<file path="config.mk">
export PLATFORM = ihp-sg13g2
export DESIGN_NAME = sap1_controller
export DESIGN_NICKNAME = d
export VERILOG_FILES = /design/src/rtl/sap1_controller.sv
export SDC_FILE = /design/constraint.sdc
export NUM_CORES = 1
export LEC_CHECK = 0
export ABC_CLOCK_PERIOD_IN_PS = 1460
export BUFFER_PORTS_ARGS = -buffer_cell sg13g2_buf_2
export CAP_MARGIN = 5
export CORE_AREA = 20 20 83 86
export CTS_BUF_LIST = sg13g2_buf_8
export DETAILED_ROUTE_END_ITERATION = 8
export DIE_AREA = 0 0 103 106
export GPL_ROUTABILITY_DRIVEN = 0
export SLEW_MARGIN = 20
export SYNTH_ARGS = -nofsm -noshare
export SYNTH_HDL_FRONTEND = slang
export SYNTH_SLANG_ARGS = --single-unit
</file>
<file path="constraint.sdc">
create_clock -name clk -period 1.46 [get_ports clk]
set_input_delay 0.219 -clock clk [delete_from_list [all_inputs] [get_ports clk]]
set_output_delay 0.219 -clock clk [all_outputs]
set_load 0.05 [all_outputs]
</file>
<file path="src/rtl/sap1_controller.sv">
// sap1_controller: T-state ring sequencer and control-word decoder for the SAP-1 datapath
module sap1_controller #(
    parameter int OP_W       = 4,
    parameter bit FAST_CYCLE = 1'b0
) (
    input  logic            clk,
    input  logic            rst,
    input  logic            run,
    input  logic [OP_W-1:0] opcode,
    output logic [5:0]      t_state,
    output logic            pc_inc,
    output logic            pc_en,
    output logic            mar_load,
    output logic            ram_en,
    output logic            ir_load,
    output logic            ir_en,
    output logic            a_load,
    output logic            a_en,
    output logic            b_load,
    output logic            alu_sub,
    output logic            alu_en,
    output logic            out_load,
    output logic            halted
);
    typedef enum logic [5:0] {
        T1 = 6'b000001,
        T2 = 6'b000010,
        T3 = 6'b000100,
        T4 = 6'b001000,
        T5 = 6'b010000,
        T6 = 6'b100000
    } tstate_e;

    localparam logic [OP_W-1:0] OP_LDA = OP_W'(4'b0000);
    localparam logic [OP_W-1:0] OP_ADD = OP_W'(4'b0001);
    localparam logic [OP_W-1:0] OP_SUB = OP_W'(4'b0010);
    localparam logic [OP_W-1:0] OP_OUT = OP_W'(4'b1110);
    localparam logic [OP_W-1:0] OP_HLT = OP_W'(4'b1111);

    tstate_e state_q, state_d;
    logic    halted_q, halted_d;
    logic    is_lda, is_add, is_sub, is_out, is_hlt, is_nop;
    logic    alu_op, mem_op, act, end_early;
    logic    t1, t2, t3, t4, t5, t6;

    assign is_lda = opcode == OP_LDA;
    assign is_add = opcode == OP_ADD;
    assign is_sub = opcode == OP_SUB;
    assign is_out = opcode == OP_OUT;
    assign is_hlt = opcode == OP_HLT;
    assign is_nop = !(is_lda || is_add || is_sub || is_out || is_hlt);
    assign alu_op = is_add || is_sub;
    assign mem_op = is_lda || alu_op;

    assign t1 = state_q == T1;
    assign t2 = state_q == T2;
    assign t3 = state_q == T3;
    assign t4 = state_q == T4;
    assign t5 = state_q == T5;
    assign t6 = state_q == T6;

    // Strobes only fire while the machine is live; reset forces them low even before the flops clear
    assign act = !rst && run && !halted_q;

    // Short instructions skip their idle tail states when the fast cycle is enabled
    assign end_early = FAST_CYCLE && ((t3 && is_nop) || (t4 && is_out) || (t5 && is_lda));

    // Next-state: rotate the ring, park on HLT at T4, or return to T1 early
    always_comb begin
        state_d  = state_q;
        halted_d = halted_q;
        if (run && !halted_q) begin
            if (t4 && is_hlt)
                halted_d = 1'b1;
            else
                state_d = end_early ? T1 : tstate_e'({state_q[4:0], state_q[5]});
        end
    end

    // Sequencer state with asynchronous clear
    always_ff @(posedge clk or posedge rst) begin
        if (rst) begin
            state_q  <= T1;
            halted_q <= 1'b0;
        end else begin
            state_q  <= state_d;
            halted_q <= halted_d;
        end
    end

    assign t_state  = state_q;
    assign halted   = halted_q;

    // Control word: fetch in T1..T3, execute decoded from the opcode in T4..T6
    assign pc_en    = act && t1;
    assign pc_inc   = act && t2;
    assign ir_load  = act && t3;
    assign mar_load = act && (t1 || (t4 && mem_op));
    assign ram_en   = act && (t3 || (t5 && mem_op));
    assign ir_en    = act && t4 && mem_op;
    assign a_load   = act && ((t5 && is_lda) || (t6 && alu_op));
    assign b_load   = act && t5 && alu_op;
    assign alu_sub  = act && (t5 || t6) && is_sub;
    assign alu_en   = act && t6 && alu_op;
    assign a_en     = act && t4 && is_out;
    assign out_load = act && t4 && is_out;
endmodule

</file>
<file path="ihp-sg13g2_excerpts/config.mk">
# From ihp-sg13g2/config.mk (excerpt)
# The design's config.mk overrides what is set with ?=.
export DONT_USE_CELLS += \
sg13g2_lgcp_1 \
sg13g2_sighold \
sg13g2_slgcp_1 \
sg13g2_dfrbp_2
export IO_PLACER_V ?= Metal2
export IO_PLACER_H ?= Metal3
export MIN_ROUTING_LAYER    ?= Metal2
export MAX_ROUTING_LAYER    ?= Metal5
</file>
<file path="ihp-sg13g2_excerpts/tech.lef">
# From ihp-sg13g2/lef/sg13g2_tech.lef (excerpt)
LAYER Metal1
  TYPE ROUTING ;
  DIRECTION HORIZONTAL ;
  PITCH 0.42 ;
  WIDTH 0.16 ;
END Metal1
LAYER Metal2
  TYPE ROUTING ;
  DIRECTION VERTICAL ;
  PITCH 0.48 ;
  WIDTH 0.20 ;
END Metal2
LAYER Metal3
  TYPE ROUTING ;
  DIRECTION HORIZONTAL ;
  PITCH 0.42 ;
  WIDTH 0.20 ;
END Metal3
LAYER Metal4
  TYPE ROUTING ;
  DIRECTION VERTICAL ;
  PITCH 0.48 ;
  WIDTH 0.20 ;
END Metal4
LAYER Metal5
  TYPE ROUTING ;
  DIRECTION HORIZONTAL ;
  PITCH 0.42 ;
  WIDTH 0.20 ;
END Metal5
# From ihp-sg13g2/lef/sg13g2_stdcell.lef (excerpt)
SITE CoreSite
  CLASS CORE ;
  SIZE 0.48 BY 3.78 ;
END CoreSite
</file>
<file path="ihp-sg13g2_excerpts/setRC.tcl">
# From ihp-sg13g2/setRC.tcl (excerpt)
# Resistance in kohm and capacitance in pF, per um of wire. Final timing uses extracted values instead.
set_layer_rc -layer Metal2 -resistance 2.53519E-03 -capacitance 1.69121E-04
set_layer_rc -layer Metal3 -resistance 1.54329E-03 -capacitance 1.82832E-04
set_layer_rc -layer Metal4 -resistance 6.31424E-04 -capacitance 1.66454E-04
set_layer_rc -layer Metal5 -resistance 6.84051E-04 -capacitance 8.57431E-05
set_wire_rc -signal -resistance 2.07259E-03 -capacitance 1.73072E-04
set_wire_rc -clock -resistance 2.48603E-03 -capacitance 1.44812E-04
</file>
<file path="ihp-sg13g2_excerpts/cells.lib">
/* Excerpt of the cell library that the flow read, with its values unchanged. It holds, for a
   selection of cell families, the type with the most instances after synthesis of run 1. It also
   covers part of the worst setup path after synthesis of run 1. Some of that path's arcs have their
   delay table, in full. Other cells, attributes and tables are omitted. */
/* ihp-sg13g2/lib/sg13g2_stdcell_typ_1p20V_25C.lib */
library (sg13g2_stdcell_typ_1p20V_25C) {
  delay_model : table_lookup;
  capacitive_load_unit (1,pf);
  leakage_power_unit : "1pW";
  time_unit : "1ns";
  voltage_unit : "1V";
  nom_temperature : 25;
  nom_voltage : 1.2;
  operating_conditions (sg13g2_stdcell_typ_1p20V_25C) {
    process : 1;
    temperature : 25;
    voltage : 1.2;
  }
  lu_table_template (TIMING_DELAY_7x7ds1) {
    variable_1 : input_net_transition;
    variable_2 : total_output_net_capacitance;
  }
  cell (sg13g2_dfrbpq_1) {
    area : 48.9888;
    cell_leakage_power : 510.516;
    pin (Q) {
      direction : "output";
      function : "IQ";
    }
    pin (CLK) {
      direction : "input";
      capacitance : 0.00276968;
    }
    pin (D) {
      direction : "input";
      capacitance : 0.00141962;
    }
    pin (RESET_B) {
      direction : "input";
      capacitance : 0.00508666;
    }
    ff (IQ,IQN) {
      clear : "RESET_B'";
      clocked_on : "CLK";
      next_state : "D";
    }
  }
  cell (sg13g2_nand2_1) {
    area : 7.2576;
    cell_leakage_power : 81.2456;
    pin (Y) {
      direction : "output";
      function : "!(A*B)";
    }
    pin (A) {
      direction : "input";
      capacitance : 0.00288593;
    }
    pin (B) {
      direction : "input";
      capacitance : 0.00297812;
    }
  }
  cell (sg13g2_nand3b_1) {
    area : 12.7008;
    pin (Y) {
      direction : "output";
      function : "!(!A_N*B*C)";
      timing () {
        related_pin : "A_N";
        timing_sense : positive_unate;
        timing_type : combinational;
        cell_fall (TIMING_DELAY_7x7ds1) {
          index_1 ("0.0186, 0.0966, 0.174, 0.3294, 0.6408, 1.263, 2.5074");
          index_2 ("0.001, 0.0234, 0.039, 0.0648, 0.108, 0.18, 0.3");
          values ( \
            "0.0761481, 0.214057, 0.307378, 0.461502, 0.71923, 1.14883, 1.86472", \
            "0.107709, 0.245637, 0.339225, 0.493611, 0.751407, 1.18122, 1.89755", \
            "0.127132, 0.265134, 0.35891, 0.513288, 0.772956, 1.2013, 1.91731", \
            "0.155041, 0.292877, 0.386609, 0.541097, 0.799201, 1.22905, 1.94541", \
            "0.192686, 0.330485, 0.424028, 0.578499, 0.836764, 1.26663, 1.98261", \
            "0.239366, 0.381156, 0.473999, 0.627672, 0.88559, 1.31557, 2.03175", \
            "0.293573, 0.447047, 0.540555, 0.693723, 0.950757, 1.38022, 2.09688" \
          );
        }
      }
    }
    pin (A_N) {
      direction : "input";
      capacitance : 0.00222256;
    }
    pin (B) {
      direction : "input";
      capacitance : 0.00297309;
    }
    pin (C) {
      direction : "input";
      capacitance : 0.00298984;
    }
  }
  cell (sg13g2_nor3_1) {
    area : 9.072;
    cell_leakage_power : 95.0841;
    pin (Y) {
      direction : "output";
      function : "!(A+B+C)";
    }
    pin (A) {
      direction : "input";
      capacitance : 0.00301098;
    }
    pin (B) {
      direction : "input";
      capacitance : 0.00302226;
    }
    pin (C) {
      direction : "input";
      capacitance : 0.00289876;
    }
  }
  cell (sg13g2_or4_1) {
    area : 14.5152;
    pin (X) {
      direction : "output";
      function : "(A+B+C+D)";
      timing () {
        related_pin : "D";
        timing_sense : positive_unate;
        timing_type : combinational;
        cell_fall (TIMING_DELAY_7x7ds1) {
          index_1 ("0.0186, 0.0966, 0.174, 0.3294, 0.6408, 1.263, 2.5074");
          index_2 ("0.001, 0.0234, 0.039, 0.0648, 0.108, 0.18, 0.3");
          values ( \
            "0.140717, 0.227439, 0.269335, 0.331066, 0.429531, 0.590212, 0.856676", \
            "0.166576, 0.253652, 0.295168, 0.357419, 0.455544, 0.61642, 0.883114", \
            "0.190548, 0.278023, 0.319844, 0.382225, 0.48088, 0.641735, 0.908405", \
            "0.228767, 0.317814, 0.359922, 0.422907, 0.522306, 0.683671, 0.950641", \
            "0.28448, 0.377771, 0.420189, 0.482628, 0.582711, 0.744735, 1.0125", \
            "0.356484, 0.462667, 0.506908, 0.571073, 0.669032, 0.830473, 1.09893", \
            "0.458188, 0.582065, 0.629707, 0.696459, 0.79715, 0.960207, 1.22607" \
          );
        }
      }
    }
    pin (A) {
      direction : "input";
      capacitance : 0.00258785;
    }
    pin (B) {
      direction : "input";
      capacitance : 0.00249715;
    }
    pin (C) {
      direction : "input";
      capacitance : 0.00246439;
    }
    pin (D) {
      direction : "input";
      capacitance : 0.00238229;
    }
  }
}
</file>
The excerpt's cells in the synthesized netlist of run 1.
Instances and area: nand2_1 (count 11, area of all instances 79.8 µm²); dfrbpq_1 (count 7, area of all instances 342.9 µm²); nor3_1 (count 5, area of all instances 45.4 µm²); or4_1 (count 2, area of all instances 29.0 µm²); nand3b_1 (count 2, area of all instances 25.4 µm²); other types (18) (count 40, area of all instances 422.8 µm²); total (count 67, area of all instances 945.3 µm²).

Cell delays on the worst setup path before layout of run 1. OpenSTA, ideal clock, no wires.

Path type: reg-to-output. Launch clock arrival: 0.0000 ns.

Arcs: dfrbpq_1 (timing arc CLK to Q, edge in and out rise to fall, input transition 0.0000 ns, load capacitance 0.0584 pF, arc delay 0.2777 ns, output arrival 0.2777 ns); buf_8 (timing arc A to X, edge in and out fall to fall, input transition 0.1830 ns, load capacitance 0.0276 pF, arc delay 0.1369 ns, output arrival 0.4146 ns); or4_1 (timing arc D to X, edge in and out fall to fall, input transition 0.0324 ns, load capacitance 0.0079 pF, arc delay 0.1721 ns, output arrival 0.5867 ns); nand3b_1 (timing arc A_N to Y, edge in and out fall to fall, input transition 0.0605 ns, load capacitance 0.0146 pF, arc delay 0.1765 ns, output arrival 0.7633 ns); nor4_2 (timing arc C to Y, edge in and out fall to rise, input transition 0.1559 ns, load capacitance 0.0523 pF, arc delay 0.4438 ns, output arrival 1.2071 ns); buf_1 (timing arc A to X, edge in and out rise to rise, input transition 0.4892 ns, load capacitance 0.0500 pF, arc delay 0.3003 ns, output arrival 1.5074 ns).

Data arrival time: 1.5074 ns. Data required time: 1.2410 ns. Setup slack: -0.2664 ns.

==> reports/metrics.yaml, run 1 <==
setup_path:
  critPathRequiredTime_ns: 1.24
  worstPathMaxFanout: 7
  r2r_cells: 3
  r2r_end: "halted"
  path_buf_inv: 1
  crit_slowest_cell: "or4_1"
  start_kind: "register"
  worst-r2r-setup-slack_ns: 0.52
  crit_type: "reg -> out"
  rr_startpoint: "t_state[2]"
  worst_setup_path_end_kind: "output pin"
  critical_path_arrival_ns: 1.15
  path_cells: "or4_1 > nand3b_1 > nor4_2 > buf_2"
  path_delay_family: "simple AND/OR/NAND/NOR gates"
  critPathMaxStageDelay_ns: 0.26
drt:
  drcViolationCount: 0
  drt_pass1_iterations: 4
  viasPerCell: 5.75
  vias: 558
  post_drt_wl_per_cell_um: 24.8
  ant_nets: 0
  routed_wl_um: 2410
  drtIter0Drc: 20
min_path:
  hp-start: "run"
  hold_class: "in -> reg"
  hold_depth: 2
  hold-path-endpoint: "halted"
clock_network:
  cts_sinks: 7
  cts_tree: "built"
  numCtsBuffers: 3
  cts-resized-gates: 0
  root_buffer: "buf_8"
  clk_latency_ns: 0.12
  htree_levels: 1
  path_clk_slew_ns: 0.02
  ctsLongestPathBuffers: 2
  cts_setup_buffers: 0
  cts_hold_buf: 0
floorplanning:
  core-area_um2: 3770
  taps: 0
  ios: 26
  die_w_um: 103
  die_height_um: 106
  rows: 16
  die_area_um2: 10900
  start_util: 0.250
placed_design:
  post-dp-hpwl_um: 1990
  portBuffers: 25
  numPlacedInstances: 93
  post-place-ws_ns: 0.238
synth:
  netlist_instances: 67
  yosysSeqAreaShare: 0.363
  yosysUniqueCellTypes: 23
  synthFlopType: "dfrbpq_1"
  yosys_warnings: 1
  synth.most_common_cell: "nand2_1"
  yosys_register_bits: 7
  syn_nets: 74
  synthTopCellsByArea: "dfrbpq_1 36%, nand2_1 8.4%, nor3_1 4.8%"
  avgSynthCellArea_um2: 14.1
  netlist_area_um2: 945
  synth_area_leader_cell: "dfrbpq_1"
  synth_top_area_share: 0.363
  yosys-top-cells-count: "11 x nand2_1, 7 x dfrbpq_1, 5 x inv_1, 5 x nor3_1, 5 x o21ai_1"
finish:
  syn_to_final_growth_pct: 31.1
  final_util: 0.328
  drive_gt1_frac: 0.361
  stdcell_count: 97
  diodes: 0
  nets: 105
  fillers: 263
power:
  power_mw: 1.13
  power.leakage_nw: 163
  peakVddDrop_mv: 3.19
  powerDensity_nw_per_um2: 912
sta:
  whs_ns: 0.297
  clock_skew_ns: 0.00191
  fin_ws_ns: 0.0948
  drv_fanout: 0
  setup_viol: 0
  slew_violations: 0
  slew_headroom: 0.920
  finalCritPeriodShare: 0.935
  clock.fmax_ghz: 0.733
  rsz0062_at_grt: "no"
  period_needed_ns: 1.37
  tightestPinTransition_ns: 0.200
  hold_violations: 0
outcome:
  status: "finished clean"
global_route:
  grt.overflow.total: 0
  grt_start_max_net_pins: 9
  grt_pass1_vias: 598
  antenna_found_initial: 0
  grt_pass1_wl_um: 3640
  grt_usage: 0.0322
flow_run:
  cap_violations: 0
## how the worst max path moves through the flow
| stage | from | endpoint | slack, ns | cells after the start |
|---|---|---|---|---|
| after global placement | run | ir_load | 0.22 | 6 |
| after CTS | t_state[2] | a_en | 0.1 | 4 |
| after detailed placement | run | alu_en | 0.24 | 5 |
| final | t_state[2] | out_load | 0.09 | 4 |
| after global routing | t_state[2] | a_en | 0.01 | 4 |
| after floorplan | t_state[4] | out_load | -0.14 | 5 |
## layout make-up
class	count	area, um2	area share
multi-input cells	52	530	0.428
repair buffers	29	256	0.206
clock buffers	3	70.8	0.0571
inverters	5	27.2	0.0220
flip-flops and latches	7	350	0.283
clock inverters	1	5.44	0.00439
## cells by family after synthesis
kind of cell,share of synthesized area
AO/OA/AOI/OAI,0.0902
XOR/XNOR,0.0307
buffers and inverters,0.0768
flip-flops,0.363
multiplexers,0.0192
AND/OR/NAND/NOR,0.420
## where the power goes
part	total, mW	internal (mW)	switching, mW
logic	0.467	0.147	0.320
clock network	0.210	0.153	0.0575
registers	0.453	0.384	0.0691
## through the flow
stage                     TNS, ns  instance area, um2
after global placement          0                1160
final                           0                1240
after floorplan            -0.387                 960
after CTS                       0                1240
after detailed placement        0                1160
after global routing            0                1240
## registers in the layout, indices dropped and copies added, names as in the netlist
name	cells
halted	1
t_state	6
## cells in the final DEF (no fill, tap or decap)
cell type  synthesis  routed
buf_2              0      25
nand2_1           11      11
inv_1              5       6
o21ai_1            5       5
nor3_1             5       5
nand4_1            4       4
buf_1              1       4
dfrbpq_2           0       4
nor2_1             3       3
nor4_1             3       3
a21oi_1            3       3
buf_8              1       3
dfrbpq_1           7       3
nand3b_1           2       2
or2_1              2       2
nand3_1            2       2
xnor2_1            2       2
or4_1              2       2
nand2b_1           2       2
nor4_2             2       2
nor2b_1            1       1
nor2b_2            1       1
a21o_1             1       1
mux2_1             1       1
## routing by layer
| metal | vias up | track usage | routed length, um |
|---|---|---|---|
| Metal1 | 304 | - | - |
| Metal2 | 252 | 0.0846 | 1420 |
| Metal3 | 2 | 0.0494 | 984 |
| Metal4 | 0 | 0 | 1 |
| Metal5 | - | 0 | 0 |
(Power assumes the default switching activity.)
==> run 2: changes to the inputs <==
==> constraint.sdc (replaced) <==
create_clock -name clk -period 1.46 [get_ports clk]
set_input_delay 0.219 -clock clk [delete_from_list [all_inputs] [get_ports clk]]
set_output_delay 0.219 -clock clk [all_outputs]
set_load 0.02 [all_outputs]
==> run 2 against run 1 <==
  * Clock skew is 0.0012 ns lower
  * Clock power about the same
  * Via count is the same
  * Non-clock buffer count grew 2
  * Core utilization is 0.24 points higher
  * Global-route usage is essentially flat
  * Maximum frequency is 1.1% higher
  * Combinational power is 22% lower
  * Sequential power shrank 3%
==> reports/metrics.yaml, run 2 (synthesis gave the netlist of run 1 again) <==
sta:
  hold_violations: 0  # unchanged
  slew_headroom: 0.919  # was 0.920
  tightestPinTransition_ns: 0.202  # was 0.200 ns
  drv_fanout: 0  # unchanged
  period_needed_ns: 1.35  # was 1.37 ns
  fin_ws_ns: 0.110  # was 0.0948 ns
  clock_skew_ns: 0.000671  # was 0.00191 ns
  rsz0062_at_grt: "no"  # unchanged
  tns_ns: 0  # unchanged
  slew_violations: 0  # unchanged
  setup_viol: 0  # unchanged
  finalCritPeriodShare: 0.924  # was 0.935
  clock.fmax_ghz: 0.741  # was 0.733 GHz
outcome:
  status: "finished clean"  # unchanged
floorplanning:
  ios: 26  # unchanged
  taps: 0  # unchanged
  start_util: 0.250  # unchanged
  die_w_um: 103  # unchanged
  core-area_um2: 3770  # unchanged
  rows: 16  # unchanged
  die_area_um2: 10900  # unchanged
  die_height_um: 106  # unchanged
min_path:
  hold_class: "in -> reg"  # unchanged
  hold-path-endpoint: "halted"  # unchanged
  hold_depth: 2  # unchanged
  hp-start: "run"  # unchanged
setup_path:
  path_cells: "or4_1 > nand3b_1 > nor4_2 > buf_2"  # unchanged
  start_kind: "register"  # unchanged
  worst-r2r-setup-slack_ns: 0.50  # was 0.52 ns
  r2r_cells: 3  # unchanged
  rr_startpoint: "t_state[2]"  # unchanged
  r2r_end: "halted"  # unchanged
  critPathMaxStageDelay_ns: 0.27  # was 0.26 ns
  critPathRequiredTime_ns: 1.24  # about the same
  crit_type: "reg -> out"  # unchanged
  path_buf_inv: 1  # unchanged
  path_delay_family: "simple AND/OR/NAND/NOR gates"  # unchanged
  critical_path_arrival_ns: 1.13  # was 1.15 ns
  worst_setup_path_end_kind: "output pin"  # unchanged
  crit_slowest_cell: "or4_1"  # unchanged
  worstPathMaxFanout: 7  # unchanged
drt:
  routed_wl_um: 2300  # was 2410 um
  drt_pass1_iterations: 4  # unchanged
  vias: 558  # unchanged
  ant_nets: 0  # unchanged
  drcViolationCount: 0  # unchanged
  viasPerCell: 5.64  # was 5.75
  drtIter0Drc: 38  # was 20
  post_drt_wl_per_cell_um: 23.2  # was 24.8 um
clock_network:
  cts_tree: "built"  # unchanged
  numCtsBuffers: 3  # unchanged
  root_buffer: "buf_8"  # unchanged
  cts_setup_buffers: 0  # unchanged
  htree_levels: 1  # unchanged
  cts_sinks: 7  # unchanged
  cts-resized-gates: 0  # unchanged
  path_clk_slew_ns: 0.02  # about the same
  ctsLongestPathBuffers: 2  # unchanged
  clk_latency_ns: 0.12  # about the same
  cts_hold_buf: 0  # unchanged
flow_run:
  cap_violations: 0  # unchanged
global_route:
  grt_usage: 0.0319  # was 0.0322
  grt_pass1_vias: 577  # was 598
  grt_start_max_net_pins: 9  # unchanged
  grt.overflow.total: 0  # unchanged
  grt_pass1_wl_um: 3680  # was 3640 um
  antenna_found_initial: 0  # unchanged
power:
  switching_share: 0.334  # was 0.395
  power.leakage_nw: 161  # was 163 nW
  seqPwrFrac: 0.435  # was 0.401
  p_int_mw: 0.672  # was 0.684 mW
  switching_power_mw: 0.337  # was 0.446 mW
  peakVddDrop_mv: 4.69  # was 3.19 mV
  comb_power_share: 0.360  # was 0.413
  clockPowerShare: 0.205  # was 0.186
  powerDensity_nw_per_um2: 809  # was 912 nW/um2
finish:
  nets: 107  # was 105
  stdcell_count: 99  # was 97
  fillers: 269  # was 263
  layout_common_cells: "26 x buf_2, 11 x nand2_1, 7 x dfrbpq_1"  # was 25 x buf_2, 11 x nand2_1, 6 x inv_1
  drive_gt1_frac: 0.323  # was 0.361
  syn_to_final_growth_pct: 32.1  # was 31.1%
  multi_input_area_um2: 530  # unchanged
  diodes: 0  # unchanged
  largest_reg_flops: 6  # unchanged
  layout_commonest_cell: "buf_2"  # unchanged
  seq_area_um2: 343  # was 350 um2
placed_design:
  portBuffers: 25  # unchanged
  post-dp-hpwl_um: 1940  # was 1990 um
  numPlacedInstances: 93  # unchanged
  post-place-ws_ns: 0.239  # was 0.238 ns
==> run 2: cell count changes in the layout (fill, tap and decap cells not counted) <==
cell      before  now
dfrbpq_2       4    0
dfrbpq_1       3    7
buf_1          4    5
buf_2         25   26
==> run 2: layer usage <==
layer / part of all wire / track usage / wire, um / up-vias
Metal4: 0.027 / 0 / 61 / 0
Metal3: 0.39 / 0.0474 / 904 / 6
Metal1: - / - / - / 309
Metal2: 0.58 / 0.0860 / 1340 / 243
Metal5: 0 / 0 / 0 / -
==> run 2: worst max path at each step <==
stage	cells after the start	startpoint	slack (ns)	end
floorplan	5	t_state[4]	0.14	out_load
global placement	4	t_state[2]	0.24	out_load
detailed placement	4	t_state[2]	0.24	out_load
CTS	4	t_state[2]	0.1	out_load
global route	4	t_state[2]	0.03	out_load
finish	4	t_state[2]	0.11	a_en
==> run 2: per-stage QoR <==
step / total power [mW] / utilization / area [um2] / hold WS [ns]
after floorplan: 0.694 / - / 945 / 0.304
after global placement: 0.808 / 0.306 / 1160 / 0.311
after detailed placement: 0.809 / 0.306 / 1160 / 0.311
after CTS: 1.02 / 0.326 / 1230 / 0.293
after global routing: 1.08 / 0.331 / 1250 / 0.305
final: 1.01 / 0.331 / 1250 / 0.298
==> run 2: power by group through the flow <==
stage                     Clock (mW)  Combinational, mW  Sequential (mW)
after detailed placement           0              0.368            0.441
after floorplan                    0              0.220            0.474
after global placement             0              0.364            0.444
after global routing           0.221              0.406            0.451
after CTS                      0.212              0.369            0.440
final                          0.207              0.363            0.439
==> run 2: area by class of cell <==
type,count,area share
inverter,5,0.0218
multi-input combinational,52,0.424
timing repair buffer,31,0.218
sequential,7,0.275
clock inverter,1,0.00436
clock buffer,3,0.0567
==> run 3: changes to the inputs <==
Settings changed: ABC_AREA set to 1.
==> run 3 against run 2 <==
  * Die area did not move
  * Wire length fell by 3.9%
  * Cell area fell by 0.58%
  * Global-route usage fell by 0.19 points
  * Maximum frequency rose by 14%
  * Hold slack improved by 0.023 ns
  * Total power fell by 52%
  * Critical path type unchanged
  * First-iteration DRC count fell by 32%
  * Setup slack improved by 0.16 ns
  * Clock power barely moved
  * Non-clock buffer count fell by 6
  * Core utilization fell by 0.19 points
==> reports/metrics.yaml, run 3 <==
clock_network:
  cts_sinks: 7  # unchanged
  numCtsBuffers: 3  # unchanged
  cts_tree: "built"  # unchanged
  cts-resized-gates: 0  # unchanged
  htree_levels: 1  # unchanged
  path_clk_slew_ns: 0.02  # about the same
  cts_hold_buf: 0  # unchanged
  clk_latency_ns: 0.12  # about the same
  root_buffer: "buf_8"  # unchanged
  cts_setup_buffers: 0  # unchanged
  ctsLongestPathBuffers: 2  # unchanged
min_path:
  hp-start: "t_state[5]"  # was run
  hold_class: "reg -> reg"  # was in -> reg
floorplanning:
  core-area_um2: 3770  # unchanged
  rows: 16  # unchanged
  die_area_um2: 10900  # unchanged
  die_height_um: 106  # unchanged
  die_w_um: 103  # unchanged
  ios: 26  # unchanged
  taps: 0  # unchanged
  start_util: 0.250  # unchanged
sta:
  rsz0062_at_grt: "no"  # unchanged
  slew_headroom: 0.884  # was 0.919
  tightestPinTransition_ns: 0.291  # was 0.202 ns
  drv_fanout: 0  # unchanged
  clock_skew_ns: 0.00137  # was 0.000671 ns
  clock.fmax_ghz: 0.844  # was 0.741 GHz
  finalCritPeriodShare: 0.812  # was 0.924
  slew_violations: 0  # unchanged
  setup_viol: 0  # unchanged
  period_needed_ns: 1.19  # was 1.35 ns
  hold_violations: 0  # unchanged
  tns_ns: 0  # unchanged
  whs_ns: 0.321  # was 0.298 ns
drt:
  drtIter0Drc: 26  # was 38
  vias: 557  # was 558
  ant_nets: 0  # unchanged
  drt_pass1_iterations: 2  # was 4
  viasPerCell: 5.11  # was 5.64
  routed_wl_um: 2210  # was 2300 um
  drcViolationCount: 0  # unchanged
  post_drt_wl_per_cell_um: 20.3  # was 23.2 um
placed_design:
  portBuffers: 25  # unchanged
  place_area_um2: 1160  # about the same
  post-dp-hpwl_um: 1870  # was 1940 um
global_route:
  grt_usage: 0.0300  # was 0.0319
  use_metal3: 0.0458  # was 0.0474
  use_metal2: 0.0791  # was 0.0860
  antenna_found_initial: 0  # unchanged
  metal4_usage: 0  # unchanged
  top_usage_layer: "Metal2"  # unchanged
  grt.overflow.total: 0  # unchanged
  grt_pass1_wl_um: 3540  # was 3680 um
  grt_pass1_vias: 555  # was 577
  grt_start_max_net_pins: 8  # was 9
setup_path:
  startpoint: "halted"  # was t_state[2]
  crit_type: "reg -> out"  # unchanged
  worstPathMaxFanout: 4  # was 7
  critical_path_arrival_ns: 0.97  # was 1.13 ns
  worst_setup_path_end_kind: "output pin"  # unchanged
  start_kind: "register"  # unchanged
  critPathRequiredTime_ns: 1.24  # about the same
  rr_startpoint: "t_state[3]"  # was t_state[2]
finish:
  seq_area_um2: 343  # unchanged
  syn_to_final_growth_pct: 31.3  # was 32.1%
  layout_common_cells: "25 x buf_2, 18 x nand2_1, 12 x inv_1"  # was 26 x buf_2, 11 x nand2_1, 7 x dfrbpq_1
  largest_reg_flops: 6  # unchanged
  layout_commonest_cell: "buf_2"  # unchanged
  nets: 117  # was 107
  diodes: 0  # unchanged
  fillers: 267  # was 269
  drive_gt1_frac: 0.349  # was 0.323
  fin_area_um2: 1240  # was 1250 um2
  multi_input_area_um2: 506  # was 530 um2
  final_util: 0.329  # was 0.331
power:
  powerDensity_nw_per_um2: 389  # was 809 nW/um2
  peakVddDrop_mv: 4.39  # was 4.69 mV
  power.leakage_nw: 162  # was 161 nW
synth:
  synth.most_common_cell: "nand2_1"  # unchanged
  syn_nets: 88  # was 74
  yosysUniqueCellTypes: 17  # was 23
  synth_area_leader_cell: "dfrbpq_1"  # unchanged
  avgSynthCellArea_um2: 11.7  # was 14.1 um2
  synthTopCellsByArea: "dfrbpq_1 36%, nand2_1 14%, nand3_1 11%"  # was dfrbpq_1 36%, nand2_1 8.4%, nor3_1 4.8%
  netlist_instances: 81  # was 67
  synthFlopType: "dfrbpq_1"  # unchanged
  netlist_area_um2: 945  # unchanged
  yosysSeqAreaShare: 0.363  # unchanged
  yosys-top-cells-count: "18 x nand2_1, 11 x inv_1, 11 x nand3_1"  # was 11 x nand2_1, 7 x dfrbpq_1, 5 x inv_1, 5 x nor3_1, 5 x o21ai_1
  yosys_register_bits: 7  # unchanged
  yosys_warnings: 1  # unchanged
  synth_top_area_share: 0.363  # unchanged
flow_run:
  cap_violations: 0  # unchanged
outcome:
  status: "finished clean"  # unchanged
==> run 3: layer usage <==
| metal | vias up | wire [um] |
|---|---|---|
| Metal4 | 0 | 12 |
| Metal3 | 4 | 1030 |
| Metal1 | 315 | - |
| Metal2 | 238 | 1170 |
| Metal5 | - | 0 |
==> run 3: final timing paths <==
| check | endpoint | slack, ns | cells past startpoint |
|---|---|---|---|
| worst max-delay path | b_load | 0.27 | 6 |
| worst min-delay path | t_state[5] | 0.32 | 2 |
| worst max register to register | t_state[2] | 0.46 | 6 |
| worst min register to register | t_state[5] | 0.32 | 2 |
| max in group asynchronous | t_state[1] | 0.96 | 2 |
| min in group asynchronous | t_state[2] | 0.48 | 2 |
==> run 3: kinds of logic after synthesis <==
family                 Yosys count  share of synthesized area
and+or+nand+nor                 54                      0.488
buffers and inverters           16                      0.102
DFF                              7                      0.363
muxes                            1                     0.0192
AOI/OAI and AO/OA                3                     0.0288
==> run 3: through the flow <==
step / instances / setup slack, ns / power [mW]
detailed placement: 105 / 0.316 / 0.275
finish: 109 / 0.275 / 0.483
CTS: 109 / 0.278 / 0.485
global placement: 105 / 0.330 / 0.274
floorplan: 81 / 0.265 / 0.265
global route: 109 / 0.154 / 0.497
==> run 3: worst max-delay path, stage by stage, from the launching register on <==
cell,delay (ns)
dfrbpq_1,0.20
nor3_2,0.17
nand2_1,0.09
nor2_2,0.09
nand3_1,0.11
nor2_1,0.07
buf_2,0.11
==> run 3: where the power goes <==
group	internal (mW)	switching (mW)	total, mW
clock network	0.153	0.0567	0.210
registers	0.256	0	0.256
logic	0.00675	0.0104	0.0172
total	0.415	0.0672	0.483
==> run 3: final cells by class <==
cell class,instances,area share
Inverter,15,0.0716
Timing Repair Buffer,25,0.183
Clock inverter,1,0.00439
Sequential cell,7,0.276
Clock buffer,3,0.0570
Multi-Input combinational cell,58,0.408
